### config.mk
export PLATFORM = asap7
export DESIGN_NAME = coh_arbiter_n
export DESIGN_NICKNAME = d
export VERILOG_FILES = /design/src/rtl/coh_arbiter_n.sv
export SDC_FILE = /design/constraint.sdc
export NUM_CORES = 1
export LEC_CHECK = 0
export CAP_MARGIN = 20
export CORE_AREA = 3 3 28.2 28.4
export CORNER = TC
export DETAILED_ROUTE_END_ITERATION = 8
export DIE_AREA = 0 0 31.2 31.4
export DONT_BUFFER_PORTS = 1
export PLACE_DENSITY = 0.46
export SLEW_MARGIN = 20
export SYNTH_ARGS = -nofsm -noshare
export SYNTH_HDL_FRONTEND = slang
export SYNTH_SLANG_ARGS = --single-unit
### constraint.sdc
# times in ps, capacitances in fF
create_clock -name CLK -period 371 [get_ports CLK]
set_input_delay 18.55 -clock CLK [delete_from_list [all_inputs] [get_ports CLK]]
set_output_delay 18.55 -clock CLK [all_outputs]
set_load 1 [all_outputs]
### src/rtl/coh_arbiter_n.sv
// coh_arbiter_n: shared-RAM arbiter and snoop broadcaster for CPUS cores.
// Each core has an I-cache and a D-cache port. One owner at a time holds
// the RAM port. Coherence misses snoop every other cache and are filled
// either cache-to-cache (a dirty holder supplies) or from RAM. Separate
// round-robin pointers (dptr for D-side, iptr for I-side) keep grants fair.
//
// Ports:
//   CLK, RST                 clock, asynchronous active-high reset
//   iREN/iaddr -> iwait/iload                 I-cache word fetch
//   dREN/dWEN/daddr/dstore -> dwait/dload     D-cache RAM access
//   cctrans/ccwrite -> ccwait/ccinv/ccsnoopaddr   coherence/snoop
//   grant_id                 index of the current owner (0 when idle)
//   ramREN/ramWEN/ramaddr/ramstore, ramload/ramstate   shared RAM port
//
// Handshake: a requester holds its request until its wait bit is 0 in a
// cycle (that cycle transfers the word), then drops or re-issues it. Wait
// bits fall only in a cycle where ramstate == ACCESS.
module coh_arbiter_n #(
    parameter int CPUS      = 4,
    parameter int AW        = 32,
    parameter int DW        = 32,
    parameter int SNOOP_CYC = 2,
    localparam int IDW      = $clog2(CPUS)
) (
    input  logic                 CLK,
    input  logic                 RST,
    input  logic [CPUS-1:0]      iREN,
    input  logic [CPUS*AW-1:0]   iaddr,
    output logic [CPUS-1:0]      iwait,
    output logic [CPUS*DW-1:0]   iload,
    input  logic [CPUS-1:0]      dREN,
    input  logic [CPUS-1:0]      dWEN,
    input  logic [CPUS*AW-1:0]   daddr,
    input  logic [CPUS*DW-1:0]   dstore,
    output logic [CPUS-1:0]      dwait,
    output logic [CPUS*DW-1:0]   dload,
    input  logic [CPUS-1:0]      cctrans,
    input  logic [CPUS-1:0]      ccwrite,
    output logic [CPUS-1:0]      ccwait,
    output logic [CPUS-1:0]      ccinv,
    output logic [CPUS*AW-1:0]   ccsnoopaddr,
    output logic [IDW-1:0]       grant_id,
    output logic                 ramREN,
    output logic                 ramWEN,
    output logic [AW-1:0]        ramaddr,
    output logic [DW-1:0]        ramstore,
    input  logic [DW-1:0]        ramload,
    input  logic [1:0]           ramstate
);

    localparam int SCW = (SNOOP_CYC > 1) ? $clog2(SNOOP_CYC) : 1;
    localparam logic [1:0] RAM_ACCESS = 2'd2;

    typedef enum logic [2:0] {
        S_IDLE, S_SNOOP, S_C2C, S_RAMRD, S_WB, S_IFETCH
    } state_t;

    state_t          r_state, w_state_nx;
    logic [IDW-1:0]  r_req, w_req_nx;
    logic [IDW-1:0]  r_sup, w_sup_nx;
    logic [IDW-1:0]  r_dptr, w_dptr_nx;
    logic [IDW-1:0]  r_iptr, w_iptr_nx;
    logic [SCW-1:0]  r_scnt, w_scnt_nx;

    logic            w_access;
    logic [AW-1:0]   w_req_daddr, w_sup_daddr, w_req_iaddr;
    logic [DW-1:0]   w_req_dstore, w_sup_dstore;
    logic            w_sup_found;
    logic [IDW-1:0]  w_sup_pick;
    logic            w_snoop_hold;

    // First set bit of v scanning p, p+1, ... modulo CPUS. Scanning in
    // reverse lets the nearest candidate overwrite farther ones.
    function automatic logic [IDW-1:0] rr_pick(input logic [CPUS-1:0] v,
                                               input logic [IDW-1:0]  p);
        logic [IDW-1:0] r;
        int idx;
        r = p;
        for (int k = CPUS - 1; k >= 0; k--) begin
            idx = (int'(p) + k) % CPUS;
            if (v[idx]) r = IDW'(idx);
        end
        return r;
    endfunction

    function automatic logic [IDW-1:0] next_id(input logic [IDW-1:0] p);
        return (int'(p) == CPUS - 1) ? '0 : p + IDW'(1);
    endfunction

    assign w_access     = (ramstate == RAM_ACCESS);
    assign w_req_daddr  = daddr[int'(r_req)*AW +: AW];
    assign w_sup_daddr  = daddr[int'(r_sup)*AW +: AW];
    assign w_req_iaddr  = iaddr[int'(r_req)*AW +: AW];
    assign w_req_dstore = dstore[int'(r_req)*DW +: DW];
    assign w_sup_dstore = dstore[int'(r_sup)*DW +: DW];

    // Lowest-index dirty holder other than the requester.
    always_comb begin
        w_sup_found = 1'b0;
        w_sup_pick  = '0;
        for (int j = CPUS - 1; j >= 0; j--) begin
            if (j != int'(r_req) && ccwrite[j]) begin
                w_sup_found = 1'b1;
                w_sup_pick  = IDW'(j);
            end
        end
    end

    // Snoopees stay frozen from the snoop until the coherence miss ends.
    assign w_snoop_hold = (r_state == S_SNOOP) || (r_state == S_C2C) ||
                          (r_state == S_RAMRD);

    always_comb begin
        w_state_nx  = r_state;
        w_req_nx    = r_req;
        w_sup_nx    = r_sup;
        w_dptr_nx   = r_dptr;
        w_iptr_nx   = r_iptr;
        w_scnt_nx   = r_scnt;
        iwait       = '1;
        dwait       = '1;
        iload       = '0;
        dload       = '0;
        ccwait      = '0;
        ccinv       = '0;
        ccsnoopaddr = '0;
        ramREN      = 1'b0;
        ramWEN      = 1'b0;
        ramaddr     = '0;
        ramstore    = '0;
        grant_id    = (r_state == S_IDLE) ? '0 : r_req;

        if (w_snoop_hold) begin
            for (int j = 0; j < CPUS; j++) begin
                if (j != int'(r_req)) begin
                    ccwait[j]                  = 1'b1;
                    ccinv[j]                   = ccwrite[r_req];
                    ccsnoopaddr[j*AW +: AW]    = w_req_daddr;
                end
            end
        end

        case (r_state)
            S_IDLE: begin
                if (|cctrans) begin
                    w_req_nx   = rr_pick(cctrans, r_dptr);
                    w_scnt_nx  = '0;
                    w_state_nx = S_SNOOP;
                end else if (|dWEN) begin
                    w_req_nx   = rr_pick(dWEN, r_dptr);
                    w_state_nx = S_WB;
                end else if (|iREN) begin
                    w_req_nx   = rr_pick(iREN, r_iptr);
                    w_state_nx = S_IFETCH;
                end
            end
            S_SNOOP: begin
                if (!cctrans[r_req]) begin
                    w_state_nx = S_IDLE;
                end else if (r_scnt == SCW'(SNOOP_CYC - 1)) begin
                    w_sup_nx   = w_sup_pick;
                    w_state_nx = w_sup_found ? S_C2C : S_RAMRD;
                end else begin
                    w_scnt_nx  = r_scnt + SCW'(1);
                end
            end
            S_C2C: begin
                // Supplier's write-through and the requester's fill retire
                // in the same ACCESS cycle.
                ramWEN                          = dWEN[r_sup];
                ramaddr                         = w_sup_daddr;
                ramstore                        = w_sup_dstore;
                dload[int'(r_req)*DW +: DW]     = w_sup_dstore;
                dwait[r_req]                    = !w_access;
                dwait[r_sup]                    = !w_access;
                if (!cctrans[r_req]) begin
                    w_state_nx = S_IDLE;
                    w_dptr_nx  = next_id(r_req);
                end
            end
            S_RAMRD: begin
                ramREN                          = dREN[r_req];
                ramWEN                          = dWEN[r_req];
                ramaddr                         = w_req_daddr;
                dload[int'(r_req)*DW +: DW]     = ramload;
                dwait[r_req]                    = !w_access;
                if (!cctrans[r_req]) begin
                    w_state_nx = S_IDLE;
                    w_dptr_nx  = next_id(r_req);
                end
            end
            S_WB: begin
                ramWEN       = 1'b1;
                ramaddr      = w_req_daddr;
                ramstore     = w_req_dstore;
                dwait[r_req] = !w_access;
                if (w_access) begin
                    w_state_nx = S_IDLE;
                    w_dptr_nx  = next_id(r_req);
                end else if (!dWEN[r_req]) begin
                    w_state_nx = S_IDLE;
                end
            end
            S_IFETCH: begin
                ramREN                          = 1'b1;
                ramaddr                         = w_req_iaddr;
                iload[int'(r_req)*DW +: DW]     = ramload;
                iwait[r_req]                    = !w_access;
                if (w_access) begin
                    w_state_nx = S_IDLE;
                    w_iptr_nx  = next_id(r_req);
                end else if (!iREN[r_req]) begin
                    w_state_nx = S_IDLE;
                end
            end
            default: w_state_nx = S_IDLE;
        endcase
    end

    always_ff @(posedge CLK or posedge RST) begin
        if (RST) begin
            r_state <= S_IDLE;
            r_req   <= '0;
            r_sup   <= '0;
            r_dptr  <= '0;
            r_iptr  <= '0;
            r_scnt  <= '0;
        end else begin
            r_state <= w_state_nx;
            r_req   <= w_req_nx;
            r_sup   <= w_sup_nx;
            r_dptr  <= w_dptr_nx;
            r_iptr  <= w_iptr_nx;
            r_scnt  <= w_scnt_nx;
        end
    end

endmodule

==> key figures, run 1 <==
STA
  • Clock Skew: 1.38 ps
  • Relative slew slack: 0.154
  • Worst setup margin: -2.56 ps
  • Period utilization: 1.01
  • Tmin final: 374 ps
  • RSZ-0062 raised after global routing: true
  • Hold_ws: -1.36 ps
  • Final Hold Vio Count: 4
  • Slew @ Worst Pin: 271 ps
  • Pins over their slew limit: 0
  • Setup Viol. Count Final: 1
  • Fmax: 2680 MHz

Drt
  • Vias per inst: 8.51
  • Total vias in the final route: 19130
  • DRT antenna net count: 0
  • Final WL: 10.4 mm
  • Wire length on M2: 2.84 mm
  • Drt wl/cell: 4.61 µm
  • DRT iter0 DRCs: 399
  • Pre-antenna DRT Iters: 4
  • M3 WL post-DR: 3.89 mm
  • WL M4: 2.40 mm
  • DR DRC count: 0

Yosys
  • Synthesized area: 193 µm²
  • Area leader, netlist: AND2x2
  • Yosys warns: 1
  • Asr flop ratio synth: 1.00
  • Most frequent cell after synthesis: AND2x2
  • Synth cell types: 34
  • Seq cells post-synth: 12
  • Synth top area cells: AND2x2, NAND2x1, OA211x2
  • Post-Syn Instances: 2081
  • Sequential area share after synthesis: 0.0236
  • Yosys top cell area share: 0.151
  • Most frequent cells after synthesis: AND2x2, NAND2x1, INVx1
  • Mapped Avg Cell Area: 0.0926 µm²
  • Most common flop cell mapped by yosys: DFFASRHQNx1

GRT
  • Total grt overflow: 0
  • First-pass GRT wire length: 13.4 mm
  • GRT Util Overall: 0.116
  • Largest net degree at the start of global routing: 66
  • Vias in the first global route: 16815

Clocking
  • Clock sink total: 12
  • Clock Pin Slew Worst Setup and Hold Paths: 13 ps
  • TritonCTS buffer count: 3
  • Clock buffer depth: 2
  • H-tree Lvls: 1
  • Clk root buf: BUFx8
  • CTS tree: done
  • Clock latency on the worst-skew pair: 44 ps

Power and ir drop
  • Max IR drop VDD: 6.95 mV
  • Power Total: 0.00365 W
  • Leak: 175 nW
  • PD cells: 18300 mW/mm²

Die
  • Die X: 31.2 µm
  • Io pins: 908
  • Rows: 93
  • Initial core utilization: 0.305
  • Die Area: 980 µm²
  • Core ar.: 632 µm²
  • Die Y: 31.4 µm

Worst setup path
  • R2r endpoint: r_sup[0]
  • Worst-path maximum fanout: 31
  • Worst r2r src: r_req[0]
  • Setup CP Type: register to output port
  • CP Capture Type: output port
  • WP data required: 352 ps
  • Setup slack, reg-to-reg: 50 ps
  • Worst Reg-to-Reg Cells: 8
  • WP data arrival: 355 ps
  • Startpoint Class: register
  • CP Capture Point: ramaddr[5]
  • Critical Path Start: r_req[1]

Cells and area
  • Ratio of cells with drive above 1 in the final layout: 0.498
  • Sequential cell area: 4.55 µm²
  • Nets: 2457
  • Layout Area Growth over Synthesis: 3.37%
  • Multi-input logic area: 162 µm²
  • FILL cells: 3164
  • Diode count: 0

Placed design
  • PortBufs: 0
  • Detailed placement HPWL: 8.99 mm
  • Final Wtd Congestion: 0.643
  • DP Worst Slack: 47.7 ps

Job
  • Max Cap Violations: 0

Worst hold path
  • Hold Path Class: input pin to async pin

Status
  • Violated checks: hold timing, setup timing
  • Status: finished, violations left
## report_power, final
| group | switching [W] | internal [W] |
|---|---|---|
| registers | 0.0000277 | 0.0000653 |
| logic | 0.00190 | 0.00160 |
| clock network | 0.0000157 | 0.0000364 |
| total | 0.00194 | 0.00171 |
## cell usage in the layout, fill, tap and decap left out, types with 5 or more instances in the layout
master and n:
AO21x1 150, OR2x2 70, INVx1 252, AND2x4 5, NAND2x2 6, BUFx10 8, OAI21x1 70, OA21x2 109
AO32x1 34, BUFx3 66, NOR2x2 121, AND4x1 5, BUFx6f 31, NAND2x1 315, OR3x1 81, OR4x1 12
NOR2x1 57, DFFASRHQNx1 12, OA211x2 237, TIEHIx1 12, AND2x2 328
## per-layer routing
layer / track usage / share of wire
M7: 0 / 0
M6: 0 / 0.000096
M5: 0.0818 / 0.12
M4: 0.127 / 0.23
M3: 0.189 / 0.38
M2: 0.189 / 0.27
## layout make-up
type / instances / area share
sequential: 12 / 0.0228
clock buffer: 4 / 0.00351
inverter: 256 / 0.0566
tie: 12 / 0.00263
multi-input combinational: 1618 / 0.812
tap: 233 / 0.0341
timing repair buffer: 114 / 0.0684
## state kept, by name, summed over array words and instances, names as in the netlist
register	flops
r_state	3
r_dptr	2
r_iptr	2
r_req	2
r_sup	2
r_scnt	1
## kinds of logic after synthesis
kind of cell | count (synthesis) | synth area share
flops | 12 | 0.0236
other cells | 1 | 0.000227
compound gates | 608 | 0.338
simple gates | 1010 | 0.497
buf+inv | 450 | 0.141
## timing repair
item	4_1_cts	5_1_grt
gates cloned	0	3
pin swaps	0	11
gates resized for setup	2	37
hold endpoints to repair	12	0
setup buffers	0	22
setup endpoints to repair	4	200
hold buffers	1	0
## worst min-delay path by stage
| stage | cells after the start | end | slack, ps |
|---|---|---|---|
| after floorplan | 1 | r_dptr[0] | 22 |
| after global placement | 1 | r_iptr[1] | 33 |
| after detailed placement | 1 | r_iptr[1] | 33 |
| after CTS | 2 | r_iptr[1] | 1 |
| after global routing | 2 | r_iptr[1] | 3 |
| final | 2 | r_iptr[0] | -1 |
## metrics by stage
step	instance area, µm²	util	hold slack, ps	std cells	TNS, ps
after floorplan	193	-	22.2	2092	0
after global placement	194	0.308	32.8	2219	0
after detailed placement	194	0.308	32.5	2219	0
after CTS	195	0.309	1.22	2224	0
after global routing	199	0.315	2.75	2249	-39.4
final	199	0.315	-1.36	2249	-2.56
## worst max-delay path: stages, from the launching register on
cell         delay, ps
DFFASRHQNx1         64
BUFx6f              28
BUFx10              30
AND2x2              34
AO21x1              23
NAND2x1             17
OAI21x1             28
OR2x2               30
AO32x1              36
(Power assumes the default switching activity.)
==> inputs of run 2 (changes only) <==
SETUP_SLACK_MARGIN = 20.0   (was unset)
==> key figures, run 2 (synthesis gave the netlist of run 1 again) <==
STA
  • Clock Skew: 1.36 ps (was 1.38 ps)
  • Slew @ Worst Pin: 276 ps (was 271 ps)
  • Relative slew slack: 0.139 (was 0.154)
  • RSZ-0062 raised after global routing: true (unchanged)
  • Pins over their slew limit: 0 (unchanged)
  • Setup Viol. Count Final: 0 (was 1)
  • Worst setup margin: 1.90 ps (was -2.56 ps)
  • Fmax: 2710 MHz (was 2680 MHz)
  • Final Hold Vio Count: 2 (was 4)
  • Period utilization: 0.995 (was 1.01)
  • Tmin final: 369 ps (was 374 ps)
  • Hold_ws: -0.767 ps (was -1.36 ps)

Worst setup path
  • WP data required: 352 ps (about the same)
  • Worst r2r src: r_req[1] (was r_req[0])
  • Crit-path leading delay family: buffers and inverters (was compound AO/OA/AOI/OAI gates)
  • Max stage delay on crit path: 58 ps (was 64 ps)
  • Setup CP Type: register to output port (unchanged)
  • Worst-path maximum fanout: 16 (was 31)
  • CP Capture Type: output port (unchanged)
  • R2r endpoint: r_dptr[1] (was r_sup[0])
  • Cell Chain, Critical Path: BUFx6f -> BUFx12f -> BUFx3 -> NAND2x1 -> OA211x2 -> OR3x1 -> OA21x2 -> NOR2x2 (was BUFx6f -> BUFx10 -> AND2x2 -> AO21x1 -> NAND2x1 -> OAI21x1 -> OR2x2 -> AO32x1)
  • Setup slack, reg-to-reg: 28 ps (was 50 ps)
  • Worst Path Buf+Inv: 3 (was 2)
  • Worst Reg-to-Reg Cells: 11 (was 8)
  • CP max-delay cell: DFFASRHQNx1 (unchanged)
  • WP data arrival: 351 ps (was 355 ps)
  • Startpoint Class: register (unchanged)

Drt
  • Final WL: 10.8 mm (was 10.4 mm)
  • Drt wl/cell: 4.64 µm (was 4.61 µm)
  • Vias per inst: 8.55 (was 8.51)
  • Pre-antenna DRT Iters: 4 (unchanged)
  • Total vias in the final route: 19986 (was 19130)
  • DRT iter0 DRCs: 437 (was 399)
  • DR DRC count: 0 (unchanged)
  • DRT antenna net count: 0 (unchanged)

Cells and area
  • Most frequent cells in the layout: NAND2x1, AND2x2, INVx1 (was AND2x2, NAND2x1, INVx1)
  • Finished Core Util: 0.342 (was 0.315)
  • Most flop-heavy register: r_state (unchanged)
  • FILL cells: 3192 (was 3164)
  • Multi-input logic area: 165 µm² (was 162 µm²)
  • Commonest non-fill, non-tap cell in the layout: NAND2x1 (was AND2x2)
  • Max FFs per register: 3 (unchanged)
  • Diode count: 0 (unchanged)
  • Sequential cell area: 4.55 µm² (unchanged)
  • Nets: 2546 (was 2457)
  • Design area: 216 µm² (was 199 µm²)
  • Layout Area Growth over Synthesis: 12.1% (was 3.37%)
  • Ratio of cells with drive above 1 in the final layout: 0.523 (was 0.498)

Die
  • Core ar.: 632 µm² (unchanged)
  • Initial core utilization: 0.305 (unchanged)
  • Die Y: 31.4 µm (unchanged)
  • Rows: 93 (unchanged)
  • Io pins: 908 (unchanged)
  • Die X: 31.2 µm (unchanged)
  • Die Area: 980 µm² (unchanged)

Power and ir drop
  • Net Sw Frac: 0.503 (was 0.532)
  • Power Total: 0.00418 W (was 0.00365 W)
  • Leak: 202 nW (was 175 nW)
  • Logic gate share of total power: 0.965 (was 0.960)
  • P_sw: 0.00210 W (was 0.00194 W)
  • PD cells: 19300 mW/mm² (was 18300 mW/mm²)
  • Sequential Power Share: 0.022 (was 0.026)
  • Max IR drop VDD: 7.43 mV (was 6.95 mV)
  • Clock Power Share: 0.012 (was 0.014)
  • Int Pwr: 0.00208 W (was 0.00171 W)

GRT
  • Vias in the first global route: 16976 (was 16815)
  • Total grt overflow: 0 (unchanged)
  • Largest net degree at the start of global routing: 66 (unchanged)
  • First-pass GRT wire length: 13.5 mm (was 13.4 mm)
  • GRT Util Overall: 0.117 (was 0.116)

Clocking
  • Clock Pin Slew Worst Setup and Hold Paths: 13 ps (about the same)
  • Clk root buf: BUFx8 (unchanged)
  • Clock latency on the worst-skew pair: 44 ps (about the same)
  • H-tree Lvls: 1 (unchanged)
  • Clock buffer depth: 2 (unchanged)
  • TritonCTS buffer count: 3 (unchanged)
  • CTS tree: done (unchanged)
  • Clock sink total: 12 (unchanged)

Placed design
  • Final Wtd Congestion: 0.643 (unchanged)
  • DP Worst Slack: 47.7 ps (unchanged)
  • Post-Place Cell Area: 194 µm² (unchanged)
  • PortBufs: 0 (unchanged)
  • Detailed placement HPWL: 8.99 mm (unchanged)

Job
  • Max Cap Violations: 0 (unchanged)

Worst hold path
  • Hold Path Class: input pin to async pin (unchanged)

Status
  • Violated checks: hold timing (was hold timing, setup timing)
  • Status: finished, violations left (unchanged)
-- run 2: cell types whose count changed in the layout (fill, tap and decap cells not counted), sizes merged --
cell / previous run / this run
BUF: 118 / 207
-- run 2: worst max-delay path by stage --
stage | from | end | slack (ps) | cells after the start
5_1_grt | r_sup[0] | dload[31] | -10 | 8
6_report | r_sup[0] | dload[31] | 2 | 8
3_5_place_dp | r_state[1] | iload[106] | 48 | 5
3_3_place_gp | r_req[0] | r_state[0] | 52 | 7
4_1_cts | r_req[1] | ramaddr[3] | 10 | 8
2_1_floorplan | r_req[1] | dload[117] | 87 | 7
-- run 2: layer usage --
layer  track usage  wire length, µm  up-vias
M7               0                0        -
M6               0                3        0
M5          0.0795             1210        6
M4           0.126             2460      486
M3           0.194             4190     2089
M2           0.191             2970    10526
M1               -                -     6879
-- run 2: power by group through the flow --
| stage | combinational, W | clock, W | sequential (W) |
|---|---|---|---|
| after floorplan | 0.00295 | 0 | 0.0000777 |
| after global placement | 0.00335 | 0 | 0.0000952 |
| after detailed placement | 0.00337 | 0 | 0.0000957 |
| after CTS | 0.00354 | 0.0000531 | 0.0000926 |
| after global routing | 0.00418 | 0.0000545 | 0.0000953 |
| final | 0.00403 | 0.0000521 | 0.0000934 |
-- run 2: cell type report --
class / count / share of cell area
flip-flops and latches: 12 / 0.0211
repair buffers: 203 / 0.127
clock buffers: 4 / 0.00324
multi-input cells: 1618 / 0.762
tie cells: 12 / 0.00243
inverters: 256 / 0.0526
well taps: 233 / 0.0315
-- run 2: worst reg2reg max path: cells and delay by family, from the launching register on --
family | cells | stage delay (ps)
buf+inv | 5 | 117
simple gates | 3 | 51
flops | 1 | 64
compound gates | 3 | 94
-- run 2: what timing repair did --
| action | CTS | global route |
|---|---|---|
| hold buffers | 1 | 0 |
| gates cloned | 3 | 27 |
| pin swaps | 5 | 79 |
| setup endpoints to repair | 350 | 353 |
| setup buffers | 28 | 56 |
| gates resized for setup | 50 | 149 |
| hold endpoints to repair | 12 | 0 |
-- run 2: per-stage QoR --
step / cells / TNS (ps) / hold slack [ps]
detailed placement: 2219 / 0 / 32.5
global placement: 2219 / 0 / 32.8
global route: 2338 / -84.4 / 2.71
floorplan: 2092 / 0 / 22.2
CTS: 2255 / 0 / 1.22
finish: 2338 / 0 / -0.767
==> inputs of run 3 (changes only) <==
ABC_AREA = 1   (was unset)
CORE_AREA = 3 3 27.8 28   (was 3 3 28.2 28.4)
DIE_AREA = 0 0 30.8 31   (was 0 0 31.2 31.4)
PLACE_DENSITY = 0.39   (was 0.46)
==> key figures, run 3 <==
Placed design
  • Detailed placement HPWL: 8.71 mm (was 8.99 mm)
  • Final Wtd Congestion: 0.632 (was 0.643)
  • Post-Place Cell Area: 148 µm² (was 194 µm²)
  • PortBufs: 0 (unchanged)
  • Placed insts: 1566 (was 2219)

Drt
  • Drt wl/cell: 6.43 µm (was 4.64 µm)
  • Final WL: 10.5 mm (was 10.8 mm)
  • Pre-antenna DRT Iters: 4 (unchanged)
  • DRT antenna net count: 0 (unchanged)
  • Total vias in the final route: 16211 (was 19986)
  • Vias per inst: 9.88 (was 8.55)
  • DR DRC count: 0 (unchanged)
  • DRT iter0 DRCs: 232 (was 437)

Yosys
  • Most frequent cell after synthesis: AO22x1 (was AND2x2)
  • Asr flop ratio synth: 1.00 (unchanged)
  • Synth cell types: 38 (was 34)
  • Area leader, netlist: AO22x1 (was AND2x2)
  • Synthesized area: 148 µm² (was 193 µm²)
  • Synth top area cells: AO22x1, NOR2x1, AND3x1 (was AND2x2, NAND2x1, OA211x2)
  • Yosys warns: 1 (unchanged)
  • Yosys top cell area share: 0.262 (was 0.151)
  • Seq cells post-synth: 12 (unchanged)
  • Post-Syn Instances: 1468 (was 2081)
  • Most common flop cell mapped by yosys: DFFASRHQNx1 (unchanged)
  • Most frequent cells after synthesis: AO22x1, NOR2x1, BUFx2 (was AND2x2, NAND2x1, INVx1)
  • Mapped Avg Cell Area: 0.101 µm² (was 0.0926 µm²)
  • Sequential area share after synthesis: 0.0308 (was 0.0236)

Cells and area
  • Finished Core Util: 0.266 (was 0.342)
  • Ratio of cells with drive above 1 in the final layout: 0.346 (was 0.523)
  • Design area: 161 µm² (was 216 µm²)
  • Layout Area Growth over Synthesis: 9.37% (was 12.1%)
  • Commonest non-fill, non-tap cell in the layout: AO22x1 (was NAND2x1)
  • Max FFs per register: 3 (unchanged)
  • Diode count: 0 (unchanged)
  • Nets: 1899 (was 2546)
  • Most frequent cells in the layout: AO22x1, NOR2x1, AND3x1 (was NAND2x1, AND2x2, INVx1)
  • Final instance count without filler cells: 1640 (was 2338)
  • Most flop-heavy register: r_state (unchanged)

STA
  • Tmin final: 365 ps (was 369 ps)
  • Pins over their slew limit: 0 (unchanged)
  • Relative slew slack: 0.394 (was 0.139)
  • Fmax: 2740 MHz (was 2710 MHz)
  • Period utilization: 0.983 (was 0.995)
  • Setup TNS Final: 0 ps (unchanged)
  • RSZ-0062 raised after global routing: true (unchanged)
  • Final Hold Vio Count: 0 (was 2)
  • Slew @ Worst Pin: 194 ps (was 276 ps)
  • Clock Skew: 1.53 ps (was 1.36 ps)
  • Setup Viol. Count Final: 0 (unchanged)

Worst hold path
  • Hold Path Class: input pin to async pin (unchanged)

Clocking
  • Clock buffer depth: 2 (unchanged)
  • H-tree Lvls: 1 (unchanged)
  • Clk root buf: BUFx8 (unchanged)
  • TritonCTS buffer count: 3 (unchanged)
  • Clock sink total: 12 (unchanged)
  • Clock latency on the worst-skew pair: 44 ps (about the same)
  • Clock Pin Slew Worst Setup and Hold Paths: 13 ps (about the same)
  • CTS tree: done (unchanged)

Power and ir drop
  • Sequential Power Share: 0.029 (was 0.022)
  • Int Pwr: 0.00129 W (was 0.00208 W)
  • Net Sw Frac: 0.566 (was 0.503)
  • Max IR drop VDD: 3.97 mV (was 7.43 mV)
  • Clock Power Share: 0.017 (was 0.012)
  • Logic gate share of total power: 0.954 (was 0.965)
  • PD cells: 18400 mW/mm² (was 19300 mW/mm²)
  • P_sw: 0.00168 W (was 0.00210 W)
  • Leak: 146 nW (was 202 nW)
  • Power Total: 0.00298 W (was 0.00418 W)

Die
  • Die Area: 955 µm² (was 980 µm²)
  • Die X: 30.8 µm (was 31.2 µm)
  • Io pins: 908 (unchanged)
  • Initial core utilization: 0.243 (was 0.305)
  • Core ar.: 608 µm² (was 632 µm²)
  • Die Y: 31 µm (was 31.4 µm)
  • Rows: 91 (was 93)

Job
  • Max Cap Violations: 0 (unchanged)

Worst setup path
  • Startpoint Class: register (unchanged)
  • Worst-path maximum fanout: 31 (was 16)
  • CP Capture Type: output port (unchanged)
  • WP data required: 352 ps (about the same)
  • WP data arrival: 346 ps (was 351 ps)
  • Setup CP Type: register to output port (unchanged)

Status
  • Status: completed (was finished, violations left)

GRT
  • Largest net degree at the start of global routing: 47 (was 66)
  • Total grt overflow: 0 (unchanged)
  • Vias in the first global route: 14208 (was 16976)
  • First-pass GRT wire length: 13.1 mm (was 13.5 mm)
  • GRT Util Overall: 0.120 (was 0.117)
-- run 3: cell types whose count changed in the layout (fill, tap and decap cells not counted), sizes merged, moves of 125 or more --
cell and delta:
OA211 -209, NAND2 -244, AND2 -231, INV -176
AO22 +295, AND3 +125
-- run 3: worst max-delay path, cell delays in order, from the launching register on --
cell and delay, ps:
DFFASRHQNx1 53, BUFx3 26, BUFx6f 22, NOR2x2 24, BUFx6f 32, AO22x1 39
AO21x1 24, AO21x1 32, AO21x2 32
-- run 3: path summary, 6_finish.rpt --
kind / from / end / slack (ps) / cells after the start
setup / recovery: r_req[0] / ramaddr[13] / 6 / 8
hold / removal: RST / r_req[1] / 0.9 / 2
setup reg to reg: r_req[0] / r_state[2] / 17 / 13
hold reg to reg: r_scnt / r_scnt / 82 / 2
max in group asynchronous: RST / r_state[0] / 347 / 2
min in group CLK: ccwrite[0] / r_sup[0] / 4 / 3
-- run 3: kinds of logic after synthesis --
| group | Yosys count | synth area share |
|---|---|---|
| AO/OA/AOI/OAI | 645 | 0.511 |
| XOR/XNOR | 4 | 0.00444 |
| buffers and inverters | 242 | 0.114 |
| flip-flops | 12 | 0.0308 |
| other | 1 | 0.000296 |
| AND/OR/NAND/NOR | 564 | 0.339 |
-- run 3: layout make-up --
type                            count  area (µm²)
Fill cell                        2809         446
Clock buffer                        4       0.700
Tap cell                          182        5.31
Multi-Input combinational cell   1216         130
Timing Repair Buffer              134        16.8
Sequential cell                    12        4.55
Inverter                           80        3.81
Tie cell                           12       0.525
-- run 3: power by group through the flow --
stage	Sequential, W	Clock, W	Combinational, W
2_1_floorplan	0.0000780	0	0.00210
3_3_place_gp	0.0000972	0	0.00247
3_5_place_dp	0.0000973	0	0.00247
4_1_cts	0.0000849	0.0000513	0.00262
5_1_grt	0.0000872	0.0000525	0.00295
6_report	0.0000857	0.0000513	0.00284
-- run 3: per-stage QoR --
step / hold slack, ps / worst slack, ps
floorplan: 22.2 / 90.3
global placement: 32.4 / 17.9
detailed placement: 33.3 / 9.96
CTS: 2.75 / 9.39
global route: 3.70 / 0.277
finish: 0.938 / 6.48
-- run 3: metal layers --
metal | wire (µm) | share of wire | track usage | up-vias
M1 | - | - | - | 5262
M2 | 2880 | 0.27 | 0.186 | 8465
M3 | 4000 | 0.38 | 0.197 | 1855
M4 | 2160 | 0.21 | 0.125 | 623
M5 | 1490 | 0.14 | 0.0953 | 6
M6 | 0 | 0 | 0 | 0
M7 | 0 | 0 | 0 | -
-- run 3: timing repair --
| action | 4_1_cts | 5_1_grt |
|---|---|---|
| endpoints found under the hold margin | 13 | 0 |
| pin swaps | 10 | 27 |
| gates cloned | 3 | 11 |
| setup buffers | 23 | 31 |
| gates resized for setup | 42 | 119 |
| hold buffers | 2 | 0 |
| endpoints found under the setup margin | 324 | 352 |
